### config.mk
export PLATFORM = ihp-sg13g2
export DESIGN_NAME = iiitb_rtc_param
export DESIGN_NICKNAME = d
export VERILOG_FILES = /design/src/rtl/iiitb_rtc_param.sv
export SDC_FILE = /design/constraint.sdc
export NUM_CORES = 1
export LEC_CHECK = 0
export BUFFER_PORTS_ARGS = -buffer_cell sg13g2_buf_4
export CAP_MARGIN = 15
export CORE_UTILIZATION = 40
export DETAILED_ROUTE_END_ITERATION = 12
export GPL_TIMING_DRIVEN = 1
export PLACE_DENSITY_LB_ADDON = 0.12
export SYNTH_ARGS = -nofsm -noshare
export SYNTH_HDL_FRONTEND = slang
export SYNTH_SLANG_ARGS = --single-unit
### constraint.sdc
create_clock -name clk -period 2.9 [get_ports clk]
set_clock_uncertainty 0.2 [all_clocks]
set_input_delay 0.435 -clock clk [delete_from_list [all_inputs] [get_ports clk]]
set_output_delay 0.435 -clock clk [all_outputs]
set_load 0.03 [all_outputs]
### src/rtl/iiitb_rtc_param.sv
// Real-time clock with a parameterised seconds divider, BCD time-of-day, validated load,
// and a latched hh:mm alarm. The display can be switched between 12-hour and 24-hour form.
module iiitb_rtc_param #(
    parameter int CLK_DIV = 100,
    parameter int DIV_W   = 24
) (
    input  logic       clk,
    input  logic       rst,
    input  logic       mode_12h,
    input  logic       load,
    input  logic [7:0] ld_hr,
    input  logic [7:0] ld_min,
    input  logic [7:0] ld_sec,
    input  logic       alm_wr,
    input  logic       alm_en,
    input  logic       alm_ack,
    output logic [3:0] hrm,
    output logic [3:0] hrl,
    output logic [3:0] minm,
    output logic [3:0] minl,
    output logic [3:0] secm,
    output logic [3:0] secl,
    output logic       pm,
    output logic       sec_tick,
    output logic       day_tick,
    output logic       load_err,
    output logic       alarm
);

    localparam logic [DIV_W-1:0] DIV_MAX = DIV_W'(CLK_DIV - 1);

    logic [DIV_W-1:0] div;
    logic [7:0] hr, mn, sc, alm_hr, alm_min;
    logic [7:0] hr_n, mn_n, sc_n;
    logic       ld_ok, alm_ok, load_do, upd, match;
    logic [4:0] h_bin, h12;
    logic       pm12;

    function automatic logic bcd_ok(input logic [7:0] v, input logic [3:0] tens_max);
        return (v[3:0] <= 4'd9) && (v[7:4] <= tens_max);
    endfunction

    // Wraps to 00 once the value reaches top; otherwise a BCD +1.
    function automatic logic [7:0] bcd_inc(input logic [7:0] v, input logic [7:0] top);
        if (v == top)
            return 8'h00;
        else if (v[3:0] == 4'd9)
            return {v[7:4] + 4'd1, 4'd0};
        else
            return {v[7:4], v[3:0] + 4'd1};
    endfunction

    always_comb begin
        ld_ok    = bcd_ok(ld_hr, 4'd2) && (ld_hr <= 8'h23) &&
                   bcd_ok(ld_min, 4'd5) && bcd_ok(ld_sec, 4'd5);
        alm_ok   = bcd_ok(ld_hr, 4'd2) && (ld_hr <= 8'h23) && bcd_ok(ld_min, 4'd5);
        sec_tick = (div == DIV_MAX);
        load_do  = load && ld_ok;
        upd      = load_do || sec_tick;
        day_tick = sec_tick && !load_do &&
                   (hr == 8'h23) && (mn == 8'h59) && (sc == 8'h59);

        sc_n = bcd_inc(sc, 8'h59);
        mn_n = (sc == 8'h59) ? bcd_inc(mn, 8'h59) : mn;
        hr_n = ((sc == 8'h59) && (mn == 8'h59)) ? bcd_inc(hr, 8'h23) : hr;
        if (load_do) begin
            hr_n = ld_hr;
            mn_n = ld_min;
            sc_n = ld_sec;
        end

        // Compare against the value the time registers are about to take.
        match = alm_en && upd && (hr_n == alm_hr) && (mn_n == alm_min) && (sc_n == 8'h00);
    end

    always_ff @(posedge clk or negedge rst) begin
        if (!rst) begin
            div      <= '0;
            hr       <= 8'h00;
            mn       <= 8'h00;
            sc       <= 8'h00;
            alm_hr   <= 8'h00;
            alm_min  <= 8'h00;
            alarm    <= 1'b0;
            load_err <= 1'b0;
        end else begin
            div <= upd ? '0 : div + 1'b1;
            if (upd) begin
                hr <= hr_n;
                mn <= mn_n;
                sc <= sc_n;
            end
            if (alm_wr && alm_ok) begin
                alm_hr  <= ld_hr;
                alm_min <= ld_min;
            end
            load_err <= (load && !ld_ok) || (alm_wr && !alm_ok);
            if (match)
                alarm <= 1'b1;
            else if (alm_ack || !alm_en)
                alarm <= 1'b0;
        end
    end

    always_comb begin
        h_bin = 5'(hr[7:4]) * 5'd10 + 5'(hr[3:0]);
        h12   = h_bin;
        pm12  = 1'b0;
        if (h_bin == 5'd0) begin
            h12 = 5'd12;
        end else if (h_bin >= 5'd12) begin
            pm12 = 1'b1;
            if (h_bin > 5'd12)
                h12 = h_bin - 5'd12;
        end

        if (mode_12h) begin
            hrm = (h12 >= 5'd10) ? 4'd1 : 4'd0;
            hrl = (h12 >= 5'd10) ? 4'(h12 - 5'd10) : 4'(h12);
            pm  = pm12;
        end else begin
            hrm = hr[7:4];
            hrl = hr[3:0];
            pm  = 1'b0;
        end
        minm = mn[7:4];
        minl = mn[3:0];
        secm = sc[7:4];
        secl = sc[3:0];
    end

endmodule

* Word level (Yosys, flattened, before mapping)
Cells that the tools add are included.
** Storage, ports and cells
- Register bits :: 66
- Output and inout bits :: 29
** Cells by class
- Add/sub/neg operators :: 10
- Multiply operators :: 1
- Order comparisons :: 10
- Equality and inequality tests :: 9
- Muxes and demuxes :: 24
- Reductions and logical operators :: 29
** Operators by type and width (number)
- 8-bit two-way mux :: 11
- 24-bit by 1-bit adder with 24-bit output, second input constant :: 1
- 4-bit by 1-bit adder with 4-bit output, second input constant :: 6
- 24-bit by 7-bit equality test with 1-bit output, second input constant :: 1
- 24-bit two-way mux :: 1
- 1-bit logical AND :: 19
- 8-bit by 7-bit equality test with 1-bit output, second input constant :: 2
- 8-bit equality test :: 2
- 5-bit two-way mux :: 3
- 4-bit equality test, second input constant :: 3
- 4-bit <= comparator, second input constant :: 3
- 4-bit two-way mux :: 3
- 5-bit by 4-bit greater-or-equal comparator with 1-bit output, second input constant :: 2
- 8-bit by 6-bit equality test with 1-bit output, second input constant :: 1
- 4-bit by 3-bit <= comparator with 1-bit output, second input constant :: 2
- 8-bit by 6-bit <= comparator with 1-bit output, second input constant :: 1
- 8-bit logical NOT :: 1
- 1-bit two-way mux :: 6
- 5-bit by 4-bit adder with 5-bit output :: 1
- 5-bit by 4-bit greater-than comparator with 1-bit output, second input constant :: 1
- 5-bit logical NOT :: 1
- 5-bit by 4-bit subtractor with 5-bit output, second input constant :: 1
- 4-bit by 2-bit <= comparator with 1-bit output, second input constant :: 1
- 1-bit logical NOT :: 4
- other kinds (4) :: 6

* Longest topological paths before layout
Gate-level depths: netlist (run 1).
- Word-level depth :: 12
- Gate-level depth with buffers :: 12
- Mapped depth without buffers :: 9

* Least setup slack after synthesis (run 1)
OpenSTA, ideal clock, no wires.
- Path type :: register to output
- From :: register hr[1]
- To :: output port hrl[1]
- Arrival time :: 1.618 ns
- Setup slack :: 0.647 ns
- Stages on the path, launching flop included :: 11
- Buffers on the path :: 1
- Cell sequence :: dfrbpq_1 -> buf_2 -> a21o_1 -> o21ai_1 -> mux2_1 -> a21oi_1 -> xnor2_1 -> nor2_1 -> nor4_1 -> mux2_1 -> xnor2_1
** On the way
- Longest elaborated chain between the ends :: 8
- Elaborated cells on any way between the ends :: 12
- Classes of those cells :: add/sub: 3; order compare: 3; mux: 5; reduce/logical: 1
** RTL lines
- start: declaration :: line 33 : logic [7:0] hr, mn, sc, alm_hr, alm_min;
- start signal: assignment :: line 89 : hr <= hr_n;
- 5-bit by 4-bit adder with 5-bit output :: line 106 : h_bin = 5'(hr[7:4]) * 5'd10 + 5'(hr[3:0]);
- 5-bit by 4-bit subtractor with 5-bit output or 5-bit by 4-bit greater-than comparator with 1-bit output (tied branches) :: line 114, 113
- 5-bit two-way mux :: line 113 : if (h_bin > 5'd12)
- 5-bit two-way mux :: line 111 : end else if (h_bin >= 5'd12) begin
- 5-bit two-way mux :: line 109 : if (h_bin == 5'd0) begin
- 4-bit subtractor or 5-bit by 4-bit greater-or-equal comparator with 1-bit output (tied branches) :: line 119 : hrl = (h12 >= 5'd10) ? 4'(h12 - 5'd10) : 4'(h12);
- 4-bit two-way mux :: line 119
- 4-bit two-way mux (*) :: line 117 : if (mode_12h) begin
- end: declaration :: line 18 : output logic [3:0] hrl,
Mark *: on every way between the ends. The rest lies on a longest branch, timed or not.

* Worst setup path in the final report (run 1)
- From :: register hr[2]
- To :: output port hrl[1]
** On the way
- Longest elaborated chain between the ends :: 8
- Elaborated cells on any way between the ends :: 12
- Classes of those cells :: add/sub: 3; order compare: 3; mux: 5; reduce/logical: 1
** RTL lines (line)
- 5-bit by 4-bit adder with 5-bit output (*) :: 106
- 5-bit by 4-bit subtractor with 5-bit output or 5-bit by 4-bit greater-than comparator with 1-bit output (tied branches) :: 114, 113
- 5-bit two-way mux :: 113
- 5-bit two-way mux :: 111
- 5-bit two-way mux (*) :: 109
- 5-bit by 4-bit greater-or-equal comparator with 1-bit output or 4-bit subtractor (tied branches) :: 119
- 4-bit two-way mux (*) :: 119
- 4-bit two-way mux (*) :: 117
Marked as above.

==> results of run 1 <==
==> cell usage after synthesis, drive strengths merged (7+ instances only) <==
cell,n
a21oi,38
a22oi,7
and2,11
and4,7
buf,41
dfrbpq,66
inv,20
mux2,27
nand2,44
nand2b,7
nand3,20
nand4,19
nor2,75
nor2b,17
nor3,10
nor4,19
o21ai,30
or2,7
xnor2,33
xor2,30
==> layer usage <==
layer | GRT usage | vias to the layer above | part of all wire
Metal1 | - | 2109 | -
Metal3 | 0.1230 | 57 | 0.45
Metal4 | 0.001580 | 0 | 0.024
Metal5 | 0 | - | 0
Metal2 | 0.1856 | 1873 | 0.53
==> power by group <==
| group | internal [W] | switching [W] |
|---|---|---|
| sequential | 0.00138 | 0.0000938 |
| clock | 0.000838 | 0.000349 |
| combinational | 0.000333 | 0.000382 |
| total | 0.00255 | 0.000825 |
==> kinds of logic after synthesis <==
family / Yosys count
AND/OR/NAND/NOR: 249
XOR/XNOR: 63
multiplexers: 27
buffers and inverters: 61
flip-flops: 66
AO/OA/AOI/OAI: 82
==> metrics by stage <==
step,hold WS (ps),util
after CTS,116.3,0.4930
after detailed placement,103.7,0.4514
after global routing,115.0,0.4942
final,116.0,0.4942
after floorplan,75.70,-
after global placement,98.15,0.4514
==> timing repair <==
item,CTS,global route
resized for setup,0,1
setup buffers,0,2
setup endpoints to repair,0,1
==> final timing paths <==
check,from,endpoint,slack [ps],cells past startpoint
max,hr[2],hrl[1],210,11
min,alm_hr[6],alm_hr[6],120,1
max reg2reg,sc[0],alarm,520,9
min reg2reg,alm_hr[6],alm_hr[6],120,1
max in group asynchronous,rst,alm_min[3],1620,4
min in group asynchronous,rst,alm_min[5],140,1
==> cell type report <==
cell class,instances,share of cell area
inverters,20,0.01108
repair buffers,107,0.1234
clock buffers,17,0.07630
flip-flops and latches,66,0.3292
multi-input cells,421,0.4522
clock inverters,14,0.007759
==> registers in the layout, summed over array words and instances, names as in the netlist <==
| signal | cells |
|---|---|
| mn | 8 |
| alm_hr | 8 |
| alarm | 1 |
| alm_min | 8 |
| hr | 8 |
| load_err | 1 |
| sc | 8 |
| div | 24 |
==> worst max-delay path, delay by kind of cell (launching register included) <==
kind | cells | cell delay, ps
xor gates and xnor gates | 2 | 290
DFF | 1 | 230
AOI/OAI and AO/OA | 1 | 60
and+or+nand+nor | 4 | 460
buffers and inverters | 3 | 510
muxes | 1 | 200
==> report_table.html, run 1 <==
<table>
<tr><th>Metric</th><th>Value</th></tr>
<tr><th colspan="2">Outcome</th></tr>
<tr><td>Outcome</td><td>finished with violations</td></tr>
<tr><td>Violations in the final reports</td><td>max-fanout violations</td></tr>
<tr><th colspan="2">Finish</th></tr>
<tr><td>Total area of multi-input combinational cells</td><td>4442 µm²</td></tr>
<tr><td>ANT cells</td><td>0</td></tr>
<tr><td>Leading cell types in the layout, fill and taps excluded</td><td>74 x sg13g2_nor2_1, 66 x sg13g2_dfrbpq_1, 59 x sg13g2_buf_4</td></tr>
<tr><td>Ratio of cells with drive above 1 in the final layout</td><td>0.1318</td></tr>
<tr><td>Most common cell after layout, fill and taps aside</td><td>sg13g2_nor2_1</td></tr>
<tr><td>Fill cell total of the finished layout</td><td>1,184</td></tr>
<tr><td>Final cell count without fillers</td><td>645</td></tr>
<tr><td>Sequential cell area</td><td>3233 µm²</td></tr>
<tr><td>Summed area of non-filler cells in the final layout</td><td>9821 µm²</td></tr>
<tr><td>Layout-stage area growth over the synthesis result</td><td>20.69%</td></tr>
<tr><td>Total Nets Final</td><td>664</td></tr>
<tr><th colspan="2">Clocking</th></tr>
<tr><td>Root buffer cell</td><td>sg13g2_buf_8</td></tr>
<tr><td>CTS tree</td><td>built</td></tr>
<tr><td>Total clock buffers created by CTS</td><td>17</td></tr>
<tr><td>Hold buffer count at cts</td><td>0</td></tr>
<tr><td>Clock-pin transition on the worst setup and hold timing paths</td><td>30 ps</td></tr>
<tr><td>Largest buffer count on any clock path</td><td>2</td></tr>
<tr><td>Deepest level of the CTS H-tree</td><td>4</td></tr>
<tr><td>Clock latency reported for the late side of the worst-skew pair</td><td>290 ps</td></tr>
<tr><td>Number of clock sinks</td><td>66</td></tr>
<tr><th colspan="2">Detailed routing</th></tr>
<tr><td>Remaining design rule violation count</td><td>0</td></tr>
<tr><td>Detailed-routed wire length on Metal4</td><td>408 µm</td></tr>
<tr><td>Post-DRT Antenna Nets</td><td>0</td></tr>
<tr><td>Total wire length after detailed routing</td><td>17,170 µm</td></tr>
<tr><td>Post-DR vias/cell</td><td>6.262</td></tr>
<tr><td>Number of iterations in the first detailed-routing pass</td><td>4</td></tr>
<tr><td>Metal3 wire len</td><td>7690 µm</td></tr>
<tr><td>Number of vias in the routed layout</td><td>4,039</td></tr>
<tr><td>Metal2 wire length</td><td>9074 µm</td></tr>
<tr><td>Detail-routed net length per standard cell</td><td>26.62 µm</td></tr>
<tr><td>Detailed Route Iter0 Violations</td><td>179</td></tr>
<tr><th colspan="2">STA</th></tr>
<tr><td>Endpoints failing hold</td><td>0</td></tr>
<tr><td>Setup_tns</td><td>0 ps</td></tr>
<tr><td>Fmax</td><td>0.3712 GHz</td></tr>
<tr><td>Final Cycle Share</td><td>0.9290</td></tr>
<tr><td>Count of endpoints failing setup in the final report</td><td>0</td></tr>
<tr><td>Fin crit period</td><td>2694 ps</td></tr>
<tr><td>Measured slew at the worst slew-check pin</td><td>440.7 ps</td></tr>
<tr><td>Worst slew margin</td><td>0.8242</td></tr>
<tr><td>Number of max-fanout violations in the final report</td><td>1</td></tr>
<tr><td>Final critical-path setup slack</td><td>206.0 ps</td></tr>
<tr><td>Number of pins exceeding their max-slew limit in the final report</td><td>0</td></tr>
<tr><th colspan="2">Global route</th></tr>
<tr><td>Maximum number of pins on one net before global-route repair</td><td>17</td></tr>
<tr><td>Leftover overflow at the end of global routing</td><td>0</td></tr>
<tr><td>First-pass GRT wire length</td><td>27,170 µm</td></tr>
<tr><td>Number of antenna violations at the first check in global routing</td><td>0</td></tr>
<tr><td>Via count of the first global-routing pass</td><td>4,191</td></tr>
<tr><td>Overall routing resource usage</td><td>0.07589</td></tr>
<tr><th colspan="2">Placed design</th></tr>
<tr><td>RD Place Congestion</td><td>0.5373</td></tr>
<tr><td>Worst slack at placement</td><td>371.6 ps</td></tr>
<tr><td>Detailed placement HPWL</td><td>13,520 µm</td></tr>
<tr><td>Dpl cells</td><td>612</td></tr>
<tr><td>Port Buf Inserts</td><td>59</td></tr>
<tr><td>Dpl cell area</td><td>8970 µm²</td></tr>
<tr><th colspan="2">Die</th></tr>
<tr><td>Effective utilization at floorplan</td><td>0.4095</td></tr>
<tr><td>Horiz. Die Dim</td><td>177.6 µm</td></tr>
<tr><td>Chip height</td><td>177.6 µm</td></tr>
<tr><td>Tap cell count</td><td>0</td></tr>
<tr><td>Floorplan die area</td><td>31,550 µm²</td></tr>
<tr><td>Floorplan Core Area</td><td>19,870 µm²</td></tr>
<tr><td>IO Count</td><td>60</td></tr>
<tr><td>Number of core rows</td><td>37</td></tr>
<tr><th colspan="2">Setup path</th></tr>
<tr><td>CP Max Fanout</td><td>8</td></tr>
<tr><td>Endpoint type of the worst setup path</td><td>primary output</td></tr>
<tr><td>Slowest-stage cell, CP</td><td>sg13g2_dfrbpq_1</td></tr>
<tr><td>Type of origin of the critical path</td><td>flip-flop</td></tr>
<tr><td>Data required time at the worst endpoint</td><td>2270 ps</td></tr>
<tr><td>CP cell instances</td><td>buf_1 -&gt; inv_1 -&gt; nor3_1 -&gt; a21oi_1 -&gt; xnor2_1 -&gt; nand3_1 -&gt; nor2_1 -&gt; nor4_2 -&gt; mux2_1 -&gt; xnor2_1 -&gt; buf_4</td></tr>
<tr><td>Dominant cell type by count on the critical path</td><td>sg13g2_xnor2_1</td></tr>
<tr><td>Signal arrival time at the worst endpoint</td><td>2060 ps</td></tr>
<tr><td>CP peak stage delay</td><td>230 ps</td></tr>
<tr><td>WS Path Type</td><td>flip-flop to primary output</td></tr>
<tr><th colspan="2">Logic synthesis</th></tr>
<tr><td>Synthesized area</td><td>8138 µm²</td></tr>
<tr><td>Synth Instances</td><td>548</td></tr>
<tr><td>Synth warn</td><td>1</td></tr>
<tr><td>Share of the yosys chip area belonging to registers</td><td>0.3973</td></tr>
<tr><td>Number of distinct library cells after synthesis</td><td>31</td></tr>
<tr><td>Synth Register Bits</td><td>66</td></tr>
<tr><td>Largest family of logic cells by synthesized area</td><td>simple AND/OR/NAND/NOR gates</td></tr>
<tr><td>Post-synthesis xor/xnor area fraction</td><td>0.1124</td></tr>
<tr><td>Largest cells by area after synthesis</td><td>sg13g2_dfrbpq_1 40%, sg13g2_nor2_1 6.6%, sg13g2_mux2_1 6.0%</td></tr>
<tr><td>Average cell area after synthesis</td><td>14.85 µm²</td></tr>
<tr><td>Dominant synthesized flop cell</td><td>sg13g2_dfrbpq_1</td></tr>
<tr><td>Mux contribution to synthesized area</td><td>0.06020</td></tr>
<tr><td>Complex-gate fraction of the synthesized area</td><td>0.09674</td></tr>
<tr><td>Post-Synthesis Net Count</td><td>579</td></tr>
<tr><td>Post-synthesis share of cell area spent on and, or, nand and nor gates</td><td>0.2751</td></tr>
<tr><td>Share of the synthesized area in the top cell type</td><td>0.3973</td></tr>
<tr><td>Post-synthesis cell type with the largest combined area</td><td>sg13g2_dfrbpq_1</td></tr>
<tr><th colspan="2">Worst hold path</th></tr>
<tr><td>Min-Delay Path Class</td><td>flip-flop to flip-flop</td></tr>
<tr><th colspan="2">Power and ir drop</th></tr>
<tr><td>Pleak</td><td>685.5 nW</td></tr>
<tr><td>Overall power of the completed layout</td><td>0.003379 W</td></tr>
<tr><td>Maximum VDD drop</td><td>7.754 mV</td></tr>
<tr><td>Pwr Density</td><td>344.0 nW/µm²</td></tr>
<tr><th colspan="2">Flow run</th></tr>
<tr><td>Count of max-cap constraint violations</td><td>0</td></tr>
</table>
(Power assumes the default switching activity.)
==> run 2, diff against run 1 <==
Settings changed: CORE_UTILIZATION 40 to 42.
==> report_table.html, run 2 (synthesized netlist as in run 1, its figures left out) <==
<table>
<tr><th>Metric</th><th>Value</th></tr>
<tr><th colspan="2">Finish</th></tr>
<tr><td>Top reg by flops</td><td>div (unchanged)</td></tr>
<tr><td>Most common cell after layout, fill and taps aside</td><td>sg13g2_nor2_1 (unchanged)</td></tr>
<tr><td>Fill cell total of the finished layout</td><td>1,089 (was 1,184)</td></tr>
<tr><td>Layout-stage area growth over the synthesis result</td><td>20.47% (was 20.69%)</td></tr>
<tr><td>Leading cell types in the layout, fill and taps excluded</td><td>74 x sg13g2_nor2_1, 66 x sg13g2_dfrbpq_1, 59 x sg13g2_buf_4 (unchanged)</td></tr>
<tr><td>Ratio of cells with drive above 1 in the final layout</td><td>0.1304 (was 0.1318)</td></tr>
<tr><td>Max reg flops</td><td>24 (unchanged)</td></tr>
<tr><td>ANT cells</td><td>0 (unchanged)</td></tr>
<tr><td>Total Nets Final</td><td>663 (was 664)</td></tr>
<tr><th colspan="2">Die</th></tr>
<tr><td>Tap cell count</td><td>0 (unchanged)</td></tr>
<tr><td>Number of core rows</td><td>36 (was 37)</td></tr>
<tr><td>Chip height</td><td>174.2 µm (was 177.6 µm)</td></tr>
<tr><td>Floorplan Core Area</td><td>18,880 µm² (was 19,870 µm²)</td></tr>
<tr><td>Effective utilization at floorplan</td><td>0.4311 (was 0.4095)</td></tr>
<tr><td>IO Count</td><td>60 (unchanged)</td></tr>
<tr><td>Floorplan die area</td><td>30,340 µm² (was 31,550 µm²)</td></tr>
<tr><td>Horiz. Die Dim</td><td>174.2 µm (was 177.6 µm)</td></tr>
<tr><th colspan="2">Setup path</th></tr>
<tr><td>WS Path Type</td><td>flip-flop to primary output (unchanged)</td></tr>
<tr><td>Slowest-stage cell, CP</td><td>sg13g2_nor4_1 (was sg13g2_dfrbpq_1)</td></tr>
<tr><td>Endpoint type of the worst setup path</td><td>primary output (unchanged)</td></tr>
<tr><td>Type of origin of the critical path</td><td>flip-flop (unchanged)</td></tr>
<tr><td>Dominant cell type by count on the critical path</td><td>sg13g2_xnor2_1 (unchanged)</td></tr>
<tr><td>Data required time at the worst endpoint</td><td>2270 ps (about the same)</td></tr>
<tr><td>CP cell instances</td><td>buf_1 -&gt; inv_1 -&gt; nor3_1 -&gt; a21oi_1 -&gt; xnor2_1 -&gt; nand3_1 -&gt; nor2_1 -&gt; nor4_1 -&gt; mux2_1 -&gt; xnor2_1 -&gt; buf_4 (was buf_1 -&gt; inv_1 -&gt; nor3_1 -&gt; a21oi_1 -&gt; xnor2_1 -&gt; nand3_1 -&gt; nor2_1 -&gt; nor4_2 -&gt; mux2_1 -&gt; xnor2_1 -&gt; buf_4)</td></tr>
<tr><td>Signal arrival time at the worst endpoint</td><td>2100 ps (was 2060 ps)</td></tr>
<tr><td>Buffers plus inverters on the worst setup path</td><td>3 (unchanged)</td></tr>
<tr><td>CP peak stage delay</td><td>240 ps (was 230 ps)</td></tr>
<tr><td>CP Max Fanout</td><td>8 (unchanged)</td></tr>
<tr><td>Kind of cell adding the most delay to the critical path</td><td>buffers and inverters (unchanged)</td></tr>
<tr><th colspan="2">Clocking</th></tr>
<tr><td>Total clock buffers created by CTS</td><td>17 (unchanged)</td></tr>
<tr><td>PostCTS Resize Cnt</td><td>0 (unchanged)</td></tr>
<tr><td>Largest buffer count on any clock path</td><td>2 (unchanged)</td></tr>
<tr><td>Deepest level of the CTS H-tree</td><td>4 (unchanged)</td></tr>
<tr><td>Number of clock sinks</td><td>66 (unchanged)</td></tr>
<tr><td>Clock-pin transition on the worst setup and hold timing paths</td><td>30 ps (about the same)</td></tr>
<tr><td>Hold buffer count at cts</td><td>0 (unchanged)</td></tr>
<tr><td>CTS tree</td><td>built (unchanged)</td></tr>
<tr><td>Clock latency reported for the late side of the worst-skew pair</td><td>290 ps (about the same)</td></tr>
<tr><td>Root buffer cell</td><td>sg13g2_buf_8 (unchanged)</td></tr>
<tr><td>Post CTS Setup Buffer Count</td><td>0 (unchanged)</td></tr>
<tr><th colspan="2">STA</th></tr>
<tr><td>Final Cycle Share</td><td>0.9424 (was 0.9290)</td></tr>
<tr><td>Number of pins exceeding their max-slew limit in the final report</td><td>0 (unchanged)</td></tr>
<tr><td>Worst slew margin</td><td>0.8096 (was 0.8242)</td></tr>
<tr><td>Setup repair after global routing missed its margin</td><td>no</td></tr>
<tr><td>Number of max-fanout violations in the final report</td><td>1 (unchanged)</td></tr>
<tr><td>Measured slew at the worst slew-check pin</td><td>477.3 ps (was 440.7 ps)</td></tr>
<tr><td>Fin crit period</td><td>2733 ps (was 2694 ps)</td></tr>
<tr><td>Setup_tns</td><td>0 ps (unchanged)</td></tr>
<tr><td>Count of endpoints failing setup in the final report</td><td>0 (unchanged)</td></tr>
<tr><td>Endpoints failing hold</td><td>0 (unchanged)</td></tr>
<tr><td>Fmax</td><td>0.3659 GHz (was 0.3712 GHz)</td></tr>
<tr><th colspan="2">Worst hold path</th></tr>
<tr><td>Min-Delay Path Class</td><td>primary input to flip-flop (was flip-flop to flip-flop)</td></tr>
<tr><th colspan="2">Detailed routing</th></tr>
<tr><td>Detailed Route Iter0 Violations</td><td>211 (was 179)</td></tr>
<tr><td>Post-DR vias/cell</td><td>6.248 (was 6.262)</td></tr>
<tr><td>Remaining design rule violation count</td><td>0 (unchanged)</td></tr>
<tr><td>Number of iterations in the first detailed-routing pass</td><td>4 (unchanged)</td></tr>
<tr><td>Total wire length after detailed routing</td><td>16,610 µm (was 17,170 µm)</td></tr>
<tr><td>Number of vias in the routed layout</td><td>4,024 (was 4,039)</td></tr>
<tr><td>Detail-routed net length per standard cell</td><td>25.80 µm (was 26.62 µm)</td></tr>
<tr><td>Post-DRT Antenna Nets</td><td>0 (unchanged)</td></tr>
<tr><th colspan="2">Power and ir drop</th></tr>
<tr><td>Pwr Density</td><td>343.1 nW/µm² (was 344.0 nW/µm²)</td></tr>
<tr><td>Maximum VDD drop</td><td>6.178 mV (was 7.754 mV)</td></tr>
<tr><td>Overall power of the completed layout</td><td>0.003364 W (was 0.003379 W)</td></tr>
<tr><td>Pleak</td><td>627.1 nW (was 685.5 nW)</td></tr>
<tr><th colspan="2">Global route</th></tr>
<tr><td>Leftover overflow at the end of global routing</td><td>0 (unchanged)</td></tr>
<tr><td>Number of antenna violations at the first check in global routing</td><td>0 (unchanged)</td></tr>
<tr><td>Maximum number of pins on one net before global-route repair</td><td>17 (unchanged)</td></tr>
<tr><td>Overall routing resource usage</td><td>0.07697 (was 0.07589)</td></tr>
<tr><td>First-pass GRT wire length</td><td>26,920 µm (was 27,170 µm)</td></tr>
<tr><td>Via count of the first global-routing pass</td><td>4,365 (was 4,191)</td></tr>
<tr><th colspan="2">Placed design</th></tr>
<tr><td>Detailed placement HPWL</td><td>13,170 µm (was 13,520 µm)</td></tr>
<tr><td>Port Buf Inserts</td><td>59 (unchanged)</td></tr>
<tr><td>RD Place Congestion</td><td>0.5351 (was 0.5373)</td></tr>
<tr><th colspan="2">Flow run</th></tr>
<tr><td>Count of max-cap constraint violations</td><td>0 (unchanged)</td></tr>
<tr><th colspan="2">Outcome</th></tr>
<tr><td>Violations in the final reports</td><td>max-fanout violations (unchanged)</td></tr>
<tr><td>Outcome</td><td>finished with violations (unchanged)</td></tr>
</table>
[run 2: worst register-to-register path: cells and delay by family (launching register included)]
| family | cells | stage delay (ps) |
|---|---|---|
| AND/OR/NAND/NOR | 6 | 1280 |
| flip-flops | 1 | 250 |
| XOR/XNOR | 1 | 230 |
| multiplexers | 1 | 190 |
| AO/OA/AOI/OAI | 1 | 100 |
[run 2: worst paths after layout]
| path | from | end | slack (ps) | depth (start not counted) |
|---|---|---|---|---|
| setup / recovery | hr[2] | hrl[1] | 170 | 11 |
| min in group asynchronous | rst | mn[0] | 150 | 1 |
| setup reg to reg | sc[0] | alarm | 520 | 9 |
| hold / removal | ld_min[3] | mn[3] | 110 | 3 |
| hold reg to reg | alm_hr[6] | alm_hr[6] | 110 | 1 |
| max in group asynchronous | rst | div[8] | 1670 | 4 |
[run 2: metal layers]
metal	global-route usage	vias up	wire [µm]
Metal1	-	2102	-
Metal2	0.1924	1844	8708
Metal3	0.1228	78	7460
Metal4	0.0007462	0	445
Metal5	0	-	0
[run 2: report_power, final]
part           internal, W  switching [W]
Combinational     0.000330       0.000377
Clock             0.000839       0.000343
Sequential         0.00138      0.0000926
Total              0.00255       0.000813
[run 2: cell type report]
class / instances / area [µm²] / area share
repair buffers: 106 / 1205 / 0.1229
clock inverters: 14 / 76.20 / 0.007773
multi-input cells: 421 / 4431 / 0.4520
inverters: 20 / 108.9 / 0.01110
clock buffers: 17 / 749.3 / 0.07644
flip-flops and latches: 66 / 3233 / 0.3298
[run 2: per-stage QoR]
stage	setup WS, ps	cell area (µm²)	hold slack [ps]	cells	util
3_5_place_dp	374.4	8963	102.1	611	0.4748
6_report	167.1	9803	106.1	644	0.5193
4_1_cts	105.8	9789	99.09	642	0.5186
2_1_floorplan	647.2	8138	75.70	548	-
5_1_grt	8.989	9803	81.61	644	0.5193
3_3_place_gp	432.5	8963	96.65	611	0.4748
==> run 3, diff against run 2 <==
Settings changed: RECOVER_POWER set to 100.
==> report_table.html, run 3 (synthesized netlist as in run 1, its figures left out) <==
<table>
<tr><th>Metric</th><th>Value</th></tr>
<tr><th colspan="2">Outcome</th></tr>
<tr><td>Outcome</td><td>finished with violations (unchanged)</td></tr>
<tr><td>Violations in the final reports</td><td>max-fanout violations (unchanged)</td></tr>
<tr><th colspan="2">Global route</th></tr>
<tr><td>First-pass GRT wire length</td><td>26,920 µm (unchanged)</td></tr>
<tr><td>Maximum number of pins on one net before global-route repair</td><td>17 (unchanged)</td></tr>
<tr><td>Overall routing resource usage</td><td>0.07697 (unchanged)</td></tr>
<tr><td>Number of antenna violations at the first check in global routing</td><td>0 (unchanged)</td></tr>
<tr><td>Leftover overflow at the end of global routing</td><td>0 (unchanged)</td></tr>
<tr><td>Via count of the first global-routing pass</td><td>4,365 (unchanged)</td></tr>
<tr><th colspan="2">STA</th></tr>
<tr><td>Worst slew margin</td><td>0.8099 (was 0.8096)</td></tr>
<tr><td>Fin crit period</td><td>2728 ps (was 2733 ps)</td></tr>
<tr><td>Count of endpoints failing setup in the final report</td><td>0 (unchanged)</td></tr>
<tr><td>Endpoints failing hold</td><td>0 (unchanged)</td></tr>
<tr><td>Final critical-path setup slack</td><td>171.7 ps (was 167.1 ps)</td></tr>
<tr><td>Final Cycle Share</td><td>0.9408 (was 0.9424)</td></tr>
<tr><td>Number of pins exceeding their max-slew limit in the final report</td><td>0 (unchanged)</td></tr>
<tr><td>Setup repair after global routing missed its margin</td><td>no (unchanged)</td></tr>
<tr><td>Setup_tns</td><td>0 ps (unchanged)</td></tr>
<tr><td>Fmax</td><td>0.3665 GHz (was 0.3659 GHz)</td></tr>
<tr><td>Number of max-fanout violations in the final report</td><td>1 (unchanged)</td></tr>
<tr><td>Measured slew at the worst slew-check pin</td><td>476.7 ps (was 477.3 ps)</td></tr>
<tr><th colspan="2">Setup path</th></tr>
<tr><td>Worst setup path startpoint</td><td>hr[2] (unchanged)</td></tr>
<tr><td>Slowest-stage cell, CP</td><td>sg13g2_nor4_1 (unchanged)</td></tr>
<tr><td>CP cell instances</td><td>buf_1 -&gt; inv_1 -&gt; nor3_1 -&gt; a21oi_1 -&gt; xnor2_1 -&gt; nand3_1 -&gt; nor2_1 -&gt; nor4_1 -&gt; mux2_1 -&gt; xnor2_1 -&gt; buf_4 (unchanged)</td></tr>
<tr><td>Worst R2R Start</td><td>div[2] (was sc[0])</td></tr>
<tr><td>CP Max Fanout</td><td>8 (unchanged)</td></tr>
<tr><td>Signal arrival time at the worst endpoint</td><td>2090 ps (was 2100 ps)</td></tr>
<tr><td>Endpoint type of the worst setup path</td><td>primary output (unchanged)</td></tr>
<tr><td>Data required time at the worst endpoint</td><td>2270 ps (about the same)</td></tr>
<tr><td>Buffers plus inverters on the worst setup path</td><td>3 (unchanged)</td></tr>
<tr><td>Kind of cell adding the most delay to the critical path</td><td>simple AND/OR/NAND/NOR gates (was buffers and inverters)</td></tr>
<tr><td>Dominant cell type by count on the critical path</td><td>sg13g2_xnor2_1 (unchanged)</td></tr>
<tr><td>Type of origin of the critical path</td><td>flip-flop (unchanged)</td></tr>
<tr><td>CP peak stage delay</td><td>240 ps (about the same)</td></tr>
<tr><td>WS Path Type</td><td>flip-flop to primary output (unchanged)</td></tr>
<tr><th colspan="2">Detailed routing</th></tr>
<tr><td>Number of iterations in the first detailed-routing pass</td><td>4 (unchanged)</td></tr>
<tr><td>Detail-routed net length per standard cell</td><td>25.77 µm (was 25.80 µm)</td></tr>
<tr><td>Metal3 wire len</td><td>7498 µm (was 7460 µm)</td></tr>
<tr><td>Post-DRT Antenna Nets</td><td>0 (unchanged)</td></tr>
<tr><td>Total wire length after detailed routing</td><td>16,600 µm (was 16,610 µm)</td></tr>
<tr><td>Remaining design rule violation count</td><td>0 (unchanged)</td></tr>
<tr><td>Detailed Route Iter0 Violations</td><td>217 (was 211)</td></tr>
<tr><td>Detailed-routed wire length on Metal4</td><td>472 µm (was 445 µm)</td></tr>
<tr><td>Metal2 wire length</td><td>8627 µm (was 8708 µm)</td></tr>
<tr><td>Post-DR vias/cell</td><td>6.250 (was 6.248)</td></tr>
<tr><td>Number of vias in the routed layout</td><td>4,025 (was 4,024)</td></tr>
<tr><th colspan="2">Clocking</th></tr>
<tr><td>PostCTS Resize Cnt</td><td>0 (unchanged)</td></tr>
<tr><td>Largest buffer count on any clock path</td><td>2 (unchanged)</td></tr>
<tr><td>Root buffer cell</td><td>sg13g2_buf_8 (unchanged)</td></tr>
<tr><td>CTS tree</td><td>built (unchanged)</td></tr>
<tr><td>Number of clock sinks</td><td>66 (unchanged)</td></tr>
<tr><td>Clock latency reported for the late side of the worst-skew pair</td><td>290 ps (about the same)</td></tr>
<tr><td>Post CTS Setup Buffer Count</td><td>0 (unchanged)</td></tr>
<tr><td>Hold buffer count at cts</td><td>0 (unchanged)</td></tr>
<tr><td>Total clock buffers created by CTS</td><td>17 (unchanged)</td></tr>
<tr><td>Clock-pin transition on the worst setup and hold timing paths</td><td>30 ps (about the same)</td></tr>
<tr><td>Deepest level of the CTS H-tree</td><td>4 (unchanged)</td></tr>
<tr><th colspan="2">Flow run</th></tr>
<tr><td>Count of max-cap constraint violations</td><td>0 (unchanged)</td></tr>
<tr><th colspan="2">Power and ir drop</th></tr>
<tr><td>Sequential Power Share</td><td>0.444 (was 0.438)</td></tr>
<tr><td>Maximum VDD drop</td><td>6.180 mV (was 6.178 mV)</td></tr>
<tr><td>Part of the total power dissipated in combinational logic</td><td>0.199 (was 0.210)</td></tr>
<tr><td>Cell internal pwr</td><td>0.002507 W (was 0.002550 W)</td></tr>
<tr><td>Net Switching</td><td>0.0008068 W (was 0.0008131 W)</td></tr>
<tr><td>Part of the total power dissipated in the clock network</td><td>0.357 (was 0.351)</td></tr>
<tr><td>Pleak</td><td>635.0 nW (was 627.1 nW)</td></tr>
<tr><td>Pwr Density</td><td>346.8 nW/µm² (was 343.1 nW/µm²)</td></tr>
<tr><td>Share of total power consumed by net switching</td><td>0.2434 (was 0.2417)</td></tr>
<tr><td>Overall power of the completed layout</td><td>0.003315 W (was 0.003364 W)</td></tr>
<tr><th colspan="2">Finish</th></tr>
<tr><td>Leading cell types in the layout, fill and taps excluded</td><td>76 x sg13g2_buf_1, 74 x sg13g2_nor2_1, 66 x sg13g2_dfrbpq_1 (was 74 x sg13g2_nor2_1, 66 x sg13g2_dfrbpq_1, 59 x sg13g2_buf_4)</td></tr>
<tr><td>End-of-flow core utilization</td><td>0.5063 (was 0.5193)</td></tr>
<tr><td>Layout-stage area growth over the synthesis result</td><td>17.46% (was 20.47%)</td></tr>
<tr><td>Max reg flops</td><td>24 (unchanged)</td></tr>
<tr><td>Final cell count without fillers</td><td>644 (unchanged)</td></tr>
<tr><td>Most common cell after layout, fill and taps aside</td><td>sg13g2_buf_1 (was sg13g2_nor2_1)</td></tr>
<tr><td>Total Nets Final</td><td>663 (unchanged)</td></tr>
<tr><td>ANT cells</td><td>0 (unchanged)</td></tr>
<tr><td>Ratio of cells with drive above 1 in the final layout</td><td>0.07609 (was 0.1304)</td></tr>
<tr><td>Top reg by flops</td><td>div (unchanged)</td></tr>
<tr><td>Fill cell total of the finished layout</td><td>1,113 (was 1,089)</td></tr>
<tr><th colspan="2">Placed design</th></tr>
<tr><td>Port Buf Inserts</td><td>59 (unchanged)</td></tr>
<tr><td>Dpl cells</td><td>611 (unchanged)</td></tr>
<tr><td>RD Place Congestion</td><td>0.5351 (unchanged)</td></tr>
<tr><td>Detailed placement HPWL</td><td>13,170 µm (unchanged)</td></tr>
<tr><td>Worst slack at placement</td><td>374.4 ps (unchanged)</td></tr>
<tr><th colspan="2">Die</th></tr>
<tr><td>Floorplan die area</td><td>30,340 µm² (unchanged)</td></tr>
<tr><td>Tap cell count</td><td>0 (unchanged)</td></tr>
<tr><td>Number of core rows</td><td>36 (unchanged)</td></tr>
<tr><td>Horiz. Die Dim</td><td>174.2 µm (unchanged)</td></tr>
<tr><td>Floorplan Core Area</td><td>18,880 µm² (unchanged)</td></tr>
<tr><td>IO Count</td><td>60 (unchanged)</td></tr>
<tr><td>Effective utilization at floorplan</td><td>0.4311 (unchanged)</td></tr>
<tr><td>Chip height</td><td>174.2 µm (unchanged)</td></tr>
<tr><th colspan="2">Worst hold path</th></tr>
<tr><td>Min-Delay Path Class</td><td>primary input to flip-flop (unchanged)</td></tr>
<tr><td>Source of the worst hold timing path</td><td>ld_min[3] (unchanged)</td></tr>
</table>
run 3: cell types whose count changed in the layout (fill, tap and decap cells not counted):
cell / change
sg13g2_buf_4: -30
sg13g2_buf_2: -3
sg13g2_nor4_2: -2
sg13g2_buf_1: +33
sg13g2_nor4_1: +2
run 3: area by class of cell:
type | count | area [µm²] | area share
clock buffer | 17 | 749.3 | 0.07840
clock inverter | 14 | 76.20 | 0.007973
inverter | 20 | 108.9 | 0.01139
multi-input combinational | 421 | 4409 | 0.4613
sequential | 66 | 3233 | 0.3383
timing repair buffer | 106 | 981.6 | 0.1027
run 3: power by group through the flow:
stage | registers, W | clock network [W] | logic [W]
CTS | 0.00147 | 0.00120 | 0.000702
finish | 0.00147 | 0.00118 | 0.000659
floorplan | 0.00147 | 0 | 0.000477
detailed placement | 0.00149 | 0 | 0.000695
global route | 0.00149 | 0.00124 | 0.000732
global placement | 0.00148 | 0 | 0.000689
run 3: per-stage QoR:
step	hold WS [ps]	area, µm²
after floorplan	75.70	8138
after global placement	96.65	8963
after detailed placement	102.1	8963
after CTS	99.09	9789
after global routing	81.61	9558
final	106.1	9558
run 3: per-layer routing:
metal | share of wire | vias to the layer above | global-route usage
Metal1 | - | 2101 | -
Metal5 | 0 | - | 0
Metal4 | 0.028 | 0 | 0.0007462
Metal2 | 0.52 | 1844 | 0.1924
Metal3 | 0.45 | 80 | 0.1228
run 3: path summary, 6_finish.rpt:
check | endpoint | slack [ps] | cells past startpoint
worst max register to register | div[23] | 320 | 9
min in group asynchronous | mn[0] | 250 | 1
worst min register to register | alm_hr[6] | 110 | 1
max in group asynchronous | div[8] | 1500 | 4
worst min-delay path | mn[3] | 110 | 3
worst max-delay path | hrl[1] | 170 | 11
run 3: worst register-to-register path: stages, from the launching register on:
cell and delay [ps]:
sg13g2_dfrbpq_1 220, sg13g2_nand4_1 270, sg13g2_nor4_1 280, sg13g2_and2_1 210, sg13g2_and4_1 250, sg13g2_nand4_1 230
sg13g2_nor4_1 410, sg13g2_nand4_1 210, sg13g2_xor2_1 140, sg13g2_nor2_2 50
